### config.mk
export PLATFORM = ihp-sg13g2
export DESIGN_NAME = glb_tile_cfg_queue_flat
export DESIGN_NICKNAME = d
export VERILOG_FILES = /design/src/rtl/glb_tile_cfg_queue_pkg.sv /design/src/rtl/glb_tile_cfg_queue_if.sv /design/src/rtl/glb_tile_cfg_queue_hdr_queue.sv /design/src/rtl/glb_tile_cfg_queue.sv /design/src/flat_wrapper.sv
export SDC_FILE = /design/constraint.sdc
export NUM_CORES = 2
export LEC_CHECK = 0
export BUFFER_PORTS_ARGS = -buffer_cell sg13g2_buf_2
export CAP_MARGIN = 30
export CORE_UTILIZATION = 36
export DETAILED_ROUTE_END_ITERATION = 10
export PLACE_DENSITY = 0.65
export SKIP_CTS_REPAIR_TIMING = 1
export SLEW_MARGIN = 20
export SYNTH_ARGS = -nofsm -noshare
export SYNTH_HDL_FRONTEND = slang
export SYNTH_SLANG_ARGS = --single-unit
### constraint.sdc
create_clock -name clk -period 10 [get_ports clk]
set_clock_uncertainty 0.15 [all_clocks]
set_input_delay 2 -clock clk [delete_from_list [all_inputs] [get_ports clk]]
set_output_delay 2 -clock clk [all_outputs]
set_load 0.01 [all_outputs]
### src/rtl/glb_tile_cfg_queue_pkg.sv
// Shared configuration for the GLB tile config queue: default sizes, bus widths,
// the header record and the register-index decode used by the top and its channels.
package glb_tile_cfg_queue_pkg;

    localparam int GLB_NUM_CH      = 2;
    localparam int GLB_QUEUE_DEPTH = 4;
    localparam int CFG_ADDR_W      = 12;
    localparam int CFG_DATA_W      = 32;
    localparam int TILE_SEL_W      = 5;
    localparam int ADDR_W          = 22;
    localparam int WORDS_W         = 21;
    localparam int CTRL_W          = 8;

    localparam int CTRL_IDX         = 0;
    localparam int STATUS_BASE      = 1;
    localparam int HDR_STRIDE       = 3;
    localparam int STATUS_WLOCK_BIT = 30;
    localparam int STATUS_UFLOW_BIT = 31;

    typedef struct packed {
        logic               valid;
        logic [ADDR_W-1:0]  start_addr;
        logic [WORDS_W-1:0] num_words;
    } hdr_t;

    typedef enum logic [1:0] {
        FIELD_VALIDATE   = 2'd0,
        FIELD_START_ADDR = 2'd1,
        FIELD_NUM_WORDS  = 2'd2
    } hdr_field_e;

    typedef enum logic [1:0] {
        REG_NONE   = 2'd0,
        REG_CTRL   = 2'd1,
        REG_STATUS = 2'd2,
        REG_HDR    = 2'd3
    } reg_kind_e;

    typedef struct packed {
        reg_kind_e  kind;
        logic [7:0] ch;
        logic [7:0] entry;
        hdr_field_e field;
    } reg_dec_t;

    function automatic int hdr_base(input int num_ch);
        return STATUS_BASE + num_ch;
    endfunction

    function automatic int num_regs(input int num_ch, input int qdepth);
        return 1 + num_ch + HDR_STRIDE * num_ch * qdepth;
    endfunction

    // Headers are laid out channel-major, entry-minor, three registers per entry.
    function automatic reg_dec_t decode_idx(input int idx, input int num_ch, input int qdepth);
        reg_dec_t d;
        int       off;
        d.kind  = REG_NONE;
        d.ch    = '0;
        d.entry = '0;
        d.field = FIELD_VALIDATE;
        off     = idx - hdr_base(num_ch);
        if (idx == CTRL_IDX) begin
            d.kind = REG_CTRL;
        end else if (idx >= STATUS_BASE && idx < hdr_base(num_ch)) begin
            d.kind = REG_STATUS;
            d.ch   = 8'(idx - STATUS_BASE);
        end else if (idx >= hdr_base(num_ch) && idx < num_regs(num_ch, qdepth)) begin
            d.kind  = REG_HDR;
            d.ch    = 8'(off / (HDR_STRIDE * qdepth));
            d.entry = 8'((off / HDR_STRIDE) % qdepth);
            d.field = hdr_field_e'(2'(off % HDR_STRIDE));
        end
        return d;
    endfunction

endpackage

### src/rtl/glb_tile_cfg_queue_if.sv
// Daisy-chained config bus segment between neighbouring GLB tiles.
// The master drives requests and receives read data; the slave does the reverse.
interface glb_tile_cfg_queue_if
    import glb_tile_cfg_queue_pkg::*;
#(
    parameter int AW = CFG_ADDR_W,
    parameter int DW = CFG_DATA_W
) ();

    logic          wr_en;
    logic [AW-1:0] wr_addr;
    logic [DW-1:0] wr_data;
    logic          rd_en;
    logic [AW-1:0] rd_addr;
    logic [DW-1:0] rd_data;
    logic          rd_data_valid;

    modport master (
        output wr_en, wr_addr, wr_data, rd_en, rd_addr,
        input  rd_data, rd_data_valid
    );

    modport slave (
        input  wr_en, wr_addr, wr_data, rd_en, rd_addr,
        output rd_data, rd_data_valid
    );

endinterface

### src/rtl/glb_tile_cfg_queue_hdr_queue.sv
// One DMA channel: a ring of header entries, the hardware head pointer,
// consume handling and the sticky write_locked / underflow status bits.
module glb_cfg_hdr_queue
    import glb_tile_cfg_queue_pkg::*;
#(
    parameter  int QUEUE_DEPTH = GLB_QUEUE_DEPTH,
    localparam int QPTR_W      = $clog2(QUEUE_DEPTH)
) (
    input  logic                  clk,
    input  logic                  reset,
    input  logic                  hdr_wr_i,
    input  logic [QPTR_W-1:0]     wr_entry_i,
    input  hdr_field_e            wr_field_i,
    input  logic                  status_wr_i,
    input  logic [CFG_DATA_W-1:0] wr_data_i,
    input  logic                  consume_i,
    input  logic [QPTR_W-1:0]     rd_entry_i,
    input  hdr_field_e            rd_field_i,
    output logic [CFG_DATA_W-1:0] hdr_rd_data_o,
    output logic [CFG_DATA_W-1:0] status_o,
    output hdr_t                  head_o
);

    hdr_t              entries_q [QUEUE_DEPTH];
    hdr_t              entries_d [QUEUE_DEPTH];
    logic [QPTR_W-1:0] head_q, head_d;
    logic              wlock_q, wlock_d;
    logic              uflow_q, uflow_d;
    logic [QPTR_W:0]   count;
    logic              unused_wr_data;

    assign unused_wr_data = ^wr_data_i;

    // Order matters: W1C first so a same-cycle set wins, then SW writes, then
    // consume last so it overrides a VALIDATE aimed at the head entry.
    always_comb begin
        entries_d = entries_q;
        head_d    = head_q;
        wlock_d   = wlock_q;
        uflow_d   = uflow_q;
        if (status_wr_i) begin
            if (wr_data_i[STATUS_WLOCK_BIT]) wlock_d = 1'b0;
            if (wr_data_i[STATUS_UFLOW_BIT]) uflow_d = 1'b0;
        end
        if (hdr_wr_i) begin
            case (wr_field_i)
                FIELD_VALIDATE: entries_d[wr_entry_i].valid = wr_data_i[0];
                FIELD_START_ADDR: begin
                    if (entries_q[wr_entry_i].valid) wlock_d = 1'b1;
                    else entries_d[wr_entry_i].start_addr = wr_data_i[ADDR_W-1:0];
                end
                FIELD_NUM_WORDS: begin
                    if (entries_q[wr_entry_i].valid) wlock_d = 1'b1;
                    else entries_d[wr_entry_i].num_words = wr_data_i[WORDS_W-1:0];
                end
                default: ;
            endcase
        end
        if (consume_i) begin
            entries_d[head_q].valid = 1'b0;
            if (entries_q[head_q].valid) head_d = head_q + QPTR_W'(1);
            else uflow_d = 1'b1;
        end
    end

    always_ff @(posedge clk or posedge reset) begin
        if (reset) begin
            for (int i = 0; i < QUEUE_DEPTH; i++) entries_q[i] <= '0;
            head_q  <= '0;
            wlock_q <= 1'b0;
            uflow_q <= 1'b0;
        end else begin
            entries_q <= entries_d;
            head_q    <= head_d;
            wlock_q   <= wlock_d;
            uflow_q   <= uflow_d;
        end
    end

    always_comb begin
        count = '0;
        for (int i = 0; i < QUEUE_DEPTH; i++) begin
            count = count + {{QPTR_W{1'b0}}, entries_q[i].valid};
        end
    end

    always_comb begin
        status_o                   = '0;
        status_o[QPTR_W-1:0]       = head_q;
        status_o[2*QPTR_W:QPTR_W]  = count;
        status_o[STATUS_WLOCK_BIT] = wlock_q;
        status_o[STATUS_UFLOW_BIT] = uflow_q;
    end

    always_comb begin
        hdr_rd_data_o = '0;
        case (rd_field_i)
            FIELD_VALIDATE:   hdr_rd_data_o = CFG_DATA_W'(entries_q[rd_entry_i].valid);
            FIELD_START_ADDR: hdr_rd_data_o = CFG_DATA_W'(entries_q[rd_entry_i].start_addr);
            FIELD_NUM_WORDS:  hdr_rd_data_o = CFG_DATA_W'(entries_q[rd_entry_i].num_words);
            default: ;
        endcase
    end

    assign head_o = entries_q[head_q];

endmodule

### src/rtl/glb_tile_cfg_queue.sv
// Per-tile config register bank with NUM_CH DMA header queues, sitting on the
// west-to-east config chain and forwarding every request east one cycle later.
module glb_tile_cfg_queue
    import glb_tile_cfg_queue_pkg::*;
#(
    parameter int NUM_CH      = GLB_NUM_CH,
    parameter int QUEUE_DEPTH = GLB_QUEUE_DEPTH
) (
    input  logic                      clk,
    input  logic                      reset,
    input  logic [TILE_SEL_W-1:0]     glb_tile_id,
    glb_tile_cfg_queue_if.slave       cfg_wst,
    glb_tile_cfg_queue_if.master      cfg_est,
    input  logic [NUM_CH-1:0]         dma_consume_pulse,
    output logic [CTRL_W-1:0]         cfg_ctrl,
    output logic [NUM_CH-1:0]         dma_head_valid,
    output logic [NUM_CH*ADDR_W-1:0]  dma_head_start_addr,
    output logic [NUM_CH*WORDS_W-1:0] dma_head_num_words
);

    localparam int QPTR_W    = $clog2(QUEUE_DEPTH);
    localparam int NUM_REGS  = num_regs(NUM_CH, QUEUE_DEPTH);
    localparam int REG_IDX_W = $clog2(NUM_REGS);

    if (CFG_ADDR_W < TILE_SEL_W + REG_IDX_W + 2) begin : g_addr_too_narrow
        $error("glb_tile_cfg_queue: CFG_ADDR_W too narrow for tile id and register index");
    end
    if (QUEUE_DEPTH < 2 || (QUEUE_DEPTH & (QUEUE_DEPTH - 1)) != 0) begin : g_bad_depth
        $error("glb_tile_cfg_queue: QUEUE_DEPTH must be a power of two >= 2");
    end

    logic                  wr_hit, rd_hit;
    logic [REG_IDX_W-1:0]  wr_idx, rd_idx;
    reg_dec_t              wr_dec, rd_dec;
    logic [CFG_DATA_W-1:0] status_w  [NUM_CH];
    logic [CFG_DATA_W-1:0] hdr_rd_w  [NUM_CH];
    hdr_t                  head_w    [NUM_CH];
    logic [CFG_DATA_W-1:0] local_rd_data;

    logic [CTRL_W-1:0]     ctrl_q;
    logic [CFG_DATA_W-1:0] wst_rd_data_q;
    logic                  wst_rd_valid_q;
    logic                  est_wr_en_q, est_rd_en_q;
    logic [CFG_ADDR_W-1:0] est_wr_addr_q, est_rd_addr_q;
    logic [CFG_DATA_W-1:0] est_wr_data_q;
    logic                  unused_bits;

    assign wr_hit = cfg_wst.wr_en && (cfg_wst.wr_addr[CFG_ADDR_W-1 -: TILE_SEL_W] == glb_tile_id);
    assign rd_hit = cfg_wst.rd_en && (cfg_wst.rd_addr[CFG_ADDR_W-1 -: TILE_SEL_W] == glb_tile_id);
    assign wr_idx = cfg_wst.wr_addr[REG_IDX_W+1:2];
    assign rd_idx = cfg_wst.rd_addr[REG_IDX_W+1:2];
    assign wr_dec = decode_idx(int'(wr_idx), NUM_CH, QUEUE_DEPTH);
    assign rd_dec = decode_idx(int'(rd_idx), NUM_CH, QUEUE_DEPTH);

    assign unused_bits = ^{cfg_wst.wr_addr, cfg_wst.rd_addr, wr_dec, rd_dec};

    for (genvar c = 0; c < NUM_CH; c++) begin : g_ch
        glb_cfg_hdr_queue #(
            .QUEUE_DEPTH(QUEUE_DEPTH)
        ) u_queue (
            .clk           (clk),
            .reset         (reset),
            .hdr_wr_i      (wr_hit && wr_dec.kind == REG_HDR && wr_dec.ch == 8'(c)),
            .wr_entry_i    (wr_dec.entry[QPTR_W-1:0]),
            .wr_field_i    (wr_dec.field),
            .status_wr_i   (wr_hit && wr_dec.kind == REG_STATUS && wr_dec.ch == 8'(c)),
            .wr_data_i     (cfg_wst.wr_data),
            .consume_i     (dma_consume_pulse[c]),
            .rd_entry_i    (rd_dec.entry[QPTR_W-1:0]),
            .rd_field_i    (rd_dec.field),
            .hdr_rd_data_o (hdr_rd_w[c]),
            .status_o      (status_w[c]),
            .head_o        (head_w[c])
        );

        assign dma_head_valid[c]                        = head_w[c].valid;
        assign dma_head_start_addr[c*ADDR_W +: ADDR_W]  = head_w[c].start_addr;
        assign dma_head_num_words[c*WORDS_W +: WORDS_W] = head_w[c].num_words;
    end

    // Out-of-range indices fall through to zero but still answer with valid.
    always_comb begin
        local_rd_data = '0;
        case (rd_dec.kind)
            REG_CTRL: local_rd_data = CFG_DATA_W'(ctrl_q);
            REG_STATUS: begin
                for (int c = 0; c < NUM_CH; c++) begin
                    if (rd_dec.ch == 8'(c)) local_rd_data = status_w[c];
                end
            end
            REG_HDR: begin
                for (int c = 0; c < NUM_CH; c++) begin
                    if (rd_dec.ch == 8'(c)) local_rd_data = hdr_rd_w[c];
                end
            end
            default: ;
        endcase
    end

    // A local hit owns the west return path; tile ids are unique so no east
    // response can legitimately collide with it.
    always_ff @(posedge clk or posedge reset) begin
        if (reset) begin
            ctrl_q         <= '0;
            wst_rd_data_q  <= '0;
            wst_rd_valid_q <= 1'b0;
            est_wr_en_q    <= 1'b0;
            est_wr_addr_q  <= '0;
            est_wr_data_q  <= '0;
            est_rd_en_q    <= 1'b0;
            est_rd_addr_q  <= '0;
        end else begin
            if (wr_hit && wr_dec.kind == REG_CTRL) ctrl_q <= cfg_wst.wr_data[CTRL_W-1:0];
            if (rd_hit) begin
                wst_rd_data_q  <= local_rd_data;
                wst_rd_valid_q <= 1'b1;
            end else begin
                wst_rd_data_q  <= cfg_est.rd_data;
                wst_rd_valid_q <= cfg_est.rd_data_valid;
            end
            est_wr_en_q   <= cfg_wst.wr_en;
            est_wr_addr_q <= cfg_wst.wr_addr;
            est_wr_data_q <= cfg_wst.wr_data;
            est_rd_en_q   <= cfg_wst.rd_en;
            est_rd_addr_q <= cfg_wst.rd_addr;
        end
    end

    assign cfg_ctrl              = ctrl_q;
    assign cfg_wst.rd_data       = wst_rd_data_q;
    assign cfg_wst.rd_data_valid = wst_rd_valid_q;
    assign cfg_est.wr_en         = est_wr_en_q;
    assign cfg_est.wr_addr       = est_wr_addr_q;
    assign cfg_est.wr_data       = est_wr_data_q;
    assign cfg_est.rd_en         = est_rd_en_q;
    assign cfg_est.rd_addr       = est_rd_addr_q;

endmodule

### src/flat_wrapper.sv
// flat-port wrapper written by rule: the top's interface ports become plain ports
module glb_tile_cfg_queue_flat import glb_tile_cfg_queue_pkg::*;
#(
    parameter int NUM_CH      = GLB_NUM_CH,
    parameter int QUEUE_DEPTH = GLB_QUEUE_DEPTH
)
  (clk, reset, glb_tile_id, dma_consume_pulse, cfg_ctrl, dma_head_valid, dma_head_start_addr, dma_head_num_words, cfg_wst_wr_en, cfg_wst_wr_addr, cfg_wst_wr_data, cfg_wst_rd_en, cfg_wst_rd_addr, cfg_wst_rd_data, cfg_wst_rd_data_valid, cfg_est_wr_en, cfg_est_wr_addr, cfg_est_wr_data, cfg_est_rd_en, cfg_est_rd_addr, cfg_est_rd_data, cfg_est_rd_data_valid);
  glb_tile_cfg_queue_if cfg_wst_i ();
  glb_tile_cfg_queue_if cfg_est_i ();
  input  logic clk;
  input  logic reset;
  input  logic [TILE_SEL_W-1:0] glb_tile_id;
  input  logic [NUM_CH-1:0] dma_consume_pulse;
  output logic [CTRL_W-1:0] cfg_ctrl;
  output logic [NUM_CH-1:0] dma_head_valid;
  output logic [NUM_CH*ADDR_W-1:0] dma_head_start_addr;
  output logic [NUM_CH*WORDS_W-1:0] dma_head_num_words;
  input wire logic [$bits(cfg_wst_i.wr_en)-1:0] cfg_wst_wr_en;
  input wire logic [$bits(cfg_wst_i.wr_addr)-1:0] cfg_wst_wr_addr;
  input wire logic [$bits(cfg_wst_i.wr_data)-1:0] cfg_wst_wr_data;
  input wire logic [$bits(cfg_wst_i.rd_en)-1:0] cfg_wst_rd_en;
  input wire logic [$bits(cfg_wst_i.rd_addr)-1:0] cfg_wst_rd_addr;
  output wire logic [$bits(cfg_wst_i.rd_data)-1:0] cfg_wst_rd_data;
  output wire logic [$bits(cfg_wst_i.rd_data_valid)-1:0] cfg_wst_rd_data_valid;
  output wire logic [$bits(cfg_est_i.wr_en)-1:0] cfg_est_wr_en;
  output wire logic [$bits(cfg_est_i.wr_addr)-1:0] cfg_est_wr_addr;
  output wire logic [$bits(cfg_est_i.wr_data)-1:0] cfg_est_wr_data;
  output wire logic [$bits(cfg_est_i.rd_en)-1:0] cfg_est_rd_en;
  output wire logic [$bits(cfg_est_i.rd_addr)-1:0] cfg_est_rd_addr;
  input wire logic [$bits(cfg_est_i.rd_data)-1:0] cfg_est_rd_data;
  input wire logic [$bits(cfg_est_i.rd_data_valid)-1:0] cfg_est_rd_data_valid;
  assign cfg_wst_i.wr_en = cfg_wst_wr_en;
  assign cfg_wst_i.wr_addr = cfg_wst_wr_addr;
  assign cfg_wst_i.wr_data = cfg_wst_wr_data;
  assign cfg_wst_i.rd_en = cfg_wst_rd_en;
  assign cfg_wst_i.rd_addr = cfg_wst_rd_addr;
  assign cfg_wst_rd_data = cfg_wst_i.rd_data;
  assign cfg_wst_rd_data_valid = cfg_wst_i.rd_data_valid;
  assign cfg_est_wr_en = cfg_est_i.wr_en;
  assign cfg_est_wr_addr = cfg_est_i.wr_addr;
  assign cfg_est_wr_data = cfg_est_i.wr_data;
  assign cfg_est_rd_en = cfg_est_i.rd_en;
  assign cfg_est_rd_addr = cfg_est_i.rd_addr;
  assign cfg_est_i.rd_data = cfg_est_rd_data;
  assign cfg_est_i.rd_data_valid = cfg_est_rd_data_valid;
  glb_tile_cfg_queue #(.NUM_CH(NUM_CH), .QUEUE_DEPTH(QUEUE_DEPTH)) u_core (.clk(clk), .reset(reset), .glb_tile_id(glb_tile_id), .cfg_wst(cfg_wst_i), .cfg_est(cfg_est_i), .dma_consume_pulse(dma_consume_pulse), .cfg_ctrl(cfg_ctrl), .dma_head_valid(dma_head_valid), .dma_head_start_addr(dma_head_start_addr), .dma_head_num_words(dma_head_num_words));
endmodule
* Word-level counts from Yosys, hierarchy flattened
Index checks and enable logic that the tools add are counted.
** Word-level totals
- Flip-flop bits (word level) :: 459
- Input bits :: 100
- Output and inout bits :: 187
- Logic and storage cells :: 201
** Cells by class
- $add $sub $neg :: 12
- Divide/modulo/power cells :: 6
- Order comparisons :: 15
- Equal/unequal tests :: 14
- Muxes and demuxes :: 83
- Bitwise operators :: 6
- Reductions and logical operators :: 27
** Operators by type and width (number)
- 176-bit bitwise mux :: 8
- 176-bit 2-to-1 mux :: 8
- 176-bit case mux with 3 select lines :: 2
- 44-bit 2-to-1 mux :: 15
- 44-bit binary-select mux with 2-bit select :: 6
- 44-bit demux with 2-bit select :: 5
- 22-bit case mux with 3 select lines :: 2
- 32-bit 2-to-1 mux :: 3
- 32-bit case mux with 3 select lines :: 1
- 32-bit by 3-bit divider with 32-bit output, second input constant :: 2
- 32-bit by 5-bit divider with 32-bit output, second input constant :: 2
- 32-bit by 3-bit remainder unit with 32-bit output, second input constant :: 2
- 22-bit 2-to-1 mux :: 2
- 43-bit 2-to-1 mux :: 1
- 10-bit 2-to-1 mux :: 4
- 20-bit 2-to-1 mux :: 2
- 18-bit 2-to-1 mux :: 2
- 21-bit 2-to-1 mux :: 1
- 1-bit 2-to-1 mux :: 19
- 8-bit by 1-bit equality test with 1-bit output, second input constant :: 2
- 1-bit logical AND :: 16
- 8-bit zero test :: 2
- 2-bit equality test, second input constant :: 6
- 3-bit >= comparator, second input constant :: 4
- 20 further kinds :: 46

* Longest topological paths before layout
- Word-level depth :: 18
- Mapped depth :: 13
- Gate-level depth less buffers :: 7

* Hierarchy
Synthesis repeated with hierarchy kept, for this count alone.
** Second synthesis, totals
- Cells, all modules :: 1850
- Area, all modules :: 44273.6 um^2
** By module, submodules not included
- glb_cfg_hdr_queue at u_core.g_ch[1].u_queue :: times used 1, cells each 655, area each 17537.2 um^2, sequential area each 8818.0 um^2
- glb_cfg_hdr_queue at u_core.g_ch[0].u_queue :: times used 1, cells each 653, area each 17353.9 um^2, sequential area each 8818.0 um^2
- glb_tile_cfg_queue :: times used 1, cells each 542, area each 9382.5 um^2, sequential area each 4849.9 um^2

* Worst setup path after synthesis
Ideal clock, no wire load.
- Path kind :: input -> register
- Start point :: in cfg_wst_wr_addr[6]
- End point :: reg u_core.g_ch[0].u_queue.entries_q[132] (netlist name)
- Setup time :: 122 ps
- Data arrival time :: 3353 ps
- Data required time :: 9728 ps
- Setup slack :: 6375 ps
- Stages :: 13
- Buffers on the path :: 6
- Cell sequence :: buf_8 and2_1 buf_4 o21ai_1 and3_1 buf_8 mux4_1 or2_1 buf_8 nor2_2 buf_8 buf_16 mux2_1
** RTL lines
- from (decl) :: RTL line flat_wrapper.sv:19 : input wire logic [$bits(cfg_wst_i.wr_addr)-1:0] cfg_wst_wr_addr;
- to (signal assigned) :: RTL line glb_tile_cfg_queue_hdr_queue.sv:73 : entries_q <= entries_d;
- to (decl) :: RTL line glb_tile_cfg_queue_hdr_queue.sv:24 : hdr_t entries_q [QUEUE_DEPTH];

==> results by group <==
Floorplan
  – Die Ht: 391 um
  – Cell Rows: 93
  – Die area: 153000 um^2
  – Starting Density: 0.365
  – Core Box Area: 125000 um^2
  – Num ports: 287
  – Chip Width: 391 um
  – N_taps: 0

STA
  – Final Slew Violations: 0
  – RSZ-0062 raised after global routing: no
  – Slew @ Worst Pin: 1240 ps
  – Final period utilization: 0.465
  – Fmax: 0.215 GHz
  – Setup Viol. Count Final: 0
  – Relative slew slack: 0.507
  – Pins over their fanout limit: 1
  – Setup_tns: 0 ps
  – Fin. Hold Viols: 0
  – Min cycle time layout: 4650 ps

Power and ir drop
  – Leak: 4980 nW
  – PD cells: 93.6 nW/um^2
  – Maximum vdd drop: 0.00233 V

Routing
  – WL Metal2: 58.0 mm
  – Initial DRC count: 1401
  – DRC: 0
  – DR vias/cell: 7.53
  – First-pass DRT Iterations: 5
  – ANT nets after route: 0
  – Metal3 WL: 55.1 mm
  – Via count: 18600
  – WL Metal4: 5.23 mm
  – Total wire length: 119 mm
  – WL per Instance: 48.2 um

Final layout
  – Final nets: 2567
  – Area Overhead vs Synth: 10.9%
  – Antenna Cells: 0
  – Share of cells above drive strength 1: 0.162
  – Non-Filler Instances: 2473

Status
  – Status: finished, violations left
  – Failing checks: max-fanout violations

Synthesis
  – Sequential fraction of the synthesis area: 0.493
  – Yosys cell types: 39
  – Area leader, netlist: dfrbpq_1
  – Cell count after synthesis: 2073
  – Share of the synthesized area in the top cell type: 0.493
  – Seq cells post-synth: 459
  – Cell Area, Synth: 45600 um^2
  – Top FF cell, synth: dfrbpq_1
  – Post-synth net total: 2173
  – YS warnings: 1
  – Area contributors post-synth: dfrbpq_1 (49%), mux2_1 (16%), mux4_1 (9.4%), nand2_1 (2.3%), buf_8 (2.1%)
  – Syn_area_per_cell: 22.0 um^2

Critical path
  – Most common cell on crit path: buf_1
  – Crit start category: input pin
  – CP Class: in2reg
  – Worst-path cell chain: buf_2 > buf_1 > and2_1 > o21ai_1 > and3_1 > mux4_1 > nor3_1 > buf_1 > mux2_1
  – Worst-path maximum fanout: 8
  – Max incr delay on CP: 940 ps
  – Slowest CP cell: nor3_1
  – Worst Path Arrival: 4700 ps
  – Critical path endpoint category: flip-flop
  – Worst EP required: 10050 ps

Clock tree
  – TritonCTS Buffers: 75
  – Clock-pin slew of the registers on the worst-case setup and hold paths: 30 ps
  – CTS Root Cell: buf_16
  – Clock H-tree levels: 4
  – Worst skew pair latency: 330 ps
  – Clk sinks: 459
  – CTS max path bufs: 3
  – CTS tree: built

Placement
  – IO Port Bufs: 286
  – DP Wirelength: 91.8 mm
  – Placed insts: 2390
  – Routability cong.: 0.550

Global routing
  – First-pass GRT wire length: 169 mm
  – Grt total ovfl: 0
  – Largest net degree at the start of global routing: 17
  – GRT Total Usage: 0.0994
  – Antenna violations before repair: 0
  – Vias in the first global route: 19100

Hold path
  – Worst Hold Class: reg2reg

Flow run
  – Max Cap Violations: 0
synthesized netlist by cell type (22+ instances only):
| cell | n |
|---|---|
| a21oi_1 | 57 |
| o21ai_1 | 86 |
| a221oi_1 | 51 |
| nand2_1 | 144 |
| and2_1 | 36 |
| mux4_1 | 112 |
| nor2_1 | 55 |
| mux2_1 | 414 |
| a22oi_1 | 48 |
| nor2b_1 | 23 |
| inv_1 | 45 |
| or2_1 | 23 |
| dfrbpq_1 | 459 |
| nand3_1 | 75 |
| buf_2 | 43 |
| buf_4 | 46 |
| buf_8 | 41 |
| nor3_1 | 34 |
| a21o_1 | 24 |
| buf_1 | 115 |
| nand2b_1 | 22 |
sequential cells by signal (all words and copies together) (netlist names), 2 cells and up:
register,flops
u_core.cfg_ctrl,8
u_core.cfg_est.rd_addr,12
u_core.cfg_est.wr_addr,12
u_core.cfg_est.wr_data,32
u_core.cfg_wst.rd_data,32
u_core.g_ch.u_queue.entries_q,352
u_core.g_ch.u_queue.head_q,4
u_core.g_ch.u_queue.uflow_q,2
u_core.g_ch.u_queue.wlock_q,2
through the flow:
stage / power, mW / utilization / setup WS (ps) / area (um^2) / hold WS [ps]
after global routing: 4.83 / 0.405 / 5250 / 50500 / 170
after floorplan: 2.88 / - / 3760 / 45600 / 119
after detailed placement: 2.96 / 0.375 / 5030 / 46800 / 147
final: 4.73 / 0.405 / 5350 / 50500 / 159
after CTS: 4.73 / 0.405 / 5340 / 50500 / 155
after global placement: 2.96 / 0.375 / 5140 / 46800 / 139
power breakdown:
part | total, mW | internal [mW] | switching [mW]
combinational | 0.363 | 0.162 | 0.201
clock | 1.78 | 1.18 | 0.596
sequential | 2.58 | 2.55 | 0.0302
total | 4.73 | 3.90 | 0.827
cell type report:
type	instances	area, um^2
fillers	7347	74300
flip-flops and latches	459	22500
multi-input cells	1306	19400
repair buffers	575	4690
clock buffers	82	3700
inverters	50	283
clock inverters	1	7.26
logic make-up after synthesis:
family                    after synthesis  synth area share
muxes                                 526             0.258
buffers and inverters                 308            0.0818
DFF                                   459             0.493
AOI/OAI and AO/OA                     270            0.0641
and+or+nand+nor                       481            0.0934
xor gates and xnor gates               29           0.00923
routing by layer:
layer / up-vias / global-route usage / part of all wire
Metal5: - / 0.00196 / 0.0067
Metal2: 9112 / 0.232 / 0.49
Metal4: 28 / 0.00431 / 0.044
Metal1: 8724 / - / -
Metal3: 749 / 0.165 / 0.46
path summary, 6_finish.rpt:
| check | depth (start not counted) | slack (ps) | to | start |
|---|---|---|---|---|
| max | 9 | 5350 | u_core.g_ch[1].u_queue.entries_q[56] | cfg_wst_wr_addr[2] |
| min | 2 | 160 | u_core.g_ch[1].u_queue.entries_q[0] | u_core.g_ch[1].u_queue.entries_q[0] |
| max reg2reg | 5 | 7450 | u_core.g_ch[1].u_queue.entries_q[56] | u_core.g_ch[1].u_queue.entries_q[175] |
| min reg2reg | 2 | 160 | u_core.g_ch[1].u_queue.entries_q[0] | u_core.g_ch[1].u_queue.entries_q[0] |
| max in group asynchronous | 9 | 6060 | u_core.cfg_ctrl[2] | reset |
| min in group asynchronous | 2 | 1840 | u_core.cfg_est.wr_data[21] | reset |
layout by cell type (no fill, tap or decap), types with 11 or more instances in the layout:
cell,netlist,layout
a21oi_1,57,57
nor2_1,55,55
buf_16,13,81
nor3_1,34,34
mux4_1,112,112
inv_1,45,44
nand2b_1,22,22
nand3_1,75,75
o21ai_1,86,86
a22oi_1,48,48
a21o_1,24,24
a221oi_1,51,51
buf_1,115,289
nor2b_1,23,23
dfrbpq_1,459,459
xnor2_1,18,18
or2_1,23,23
and2_1,36,36
buf_2,43,286
xor2_1,11,11
nand2_1,144,144
mux2_1,414,414
nor4_1,14,14
worst max-delay path: cells and delay by family:
family                 cells  cell delay (ps)
and+or+nand+nor            3             1310
buffers and inverters      3              700
muxes                      2              540
AOI/OAI and AO/OA          1              130
Note: power is estimated with default switching activity, not from simulation.
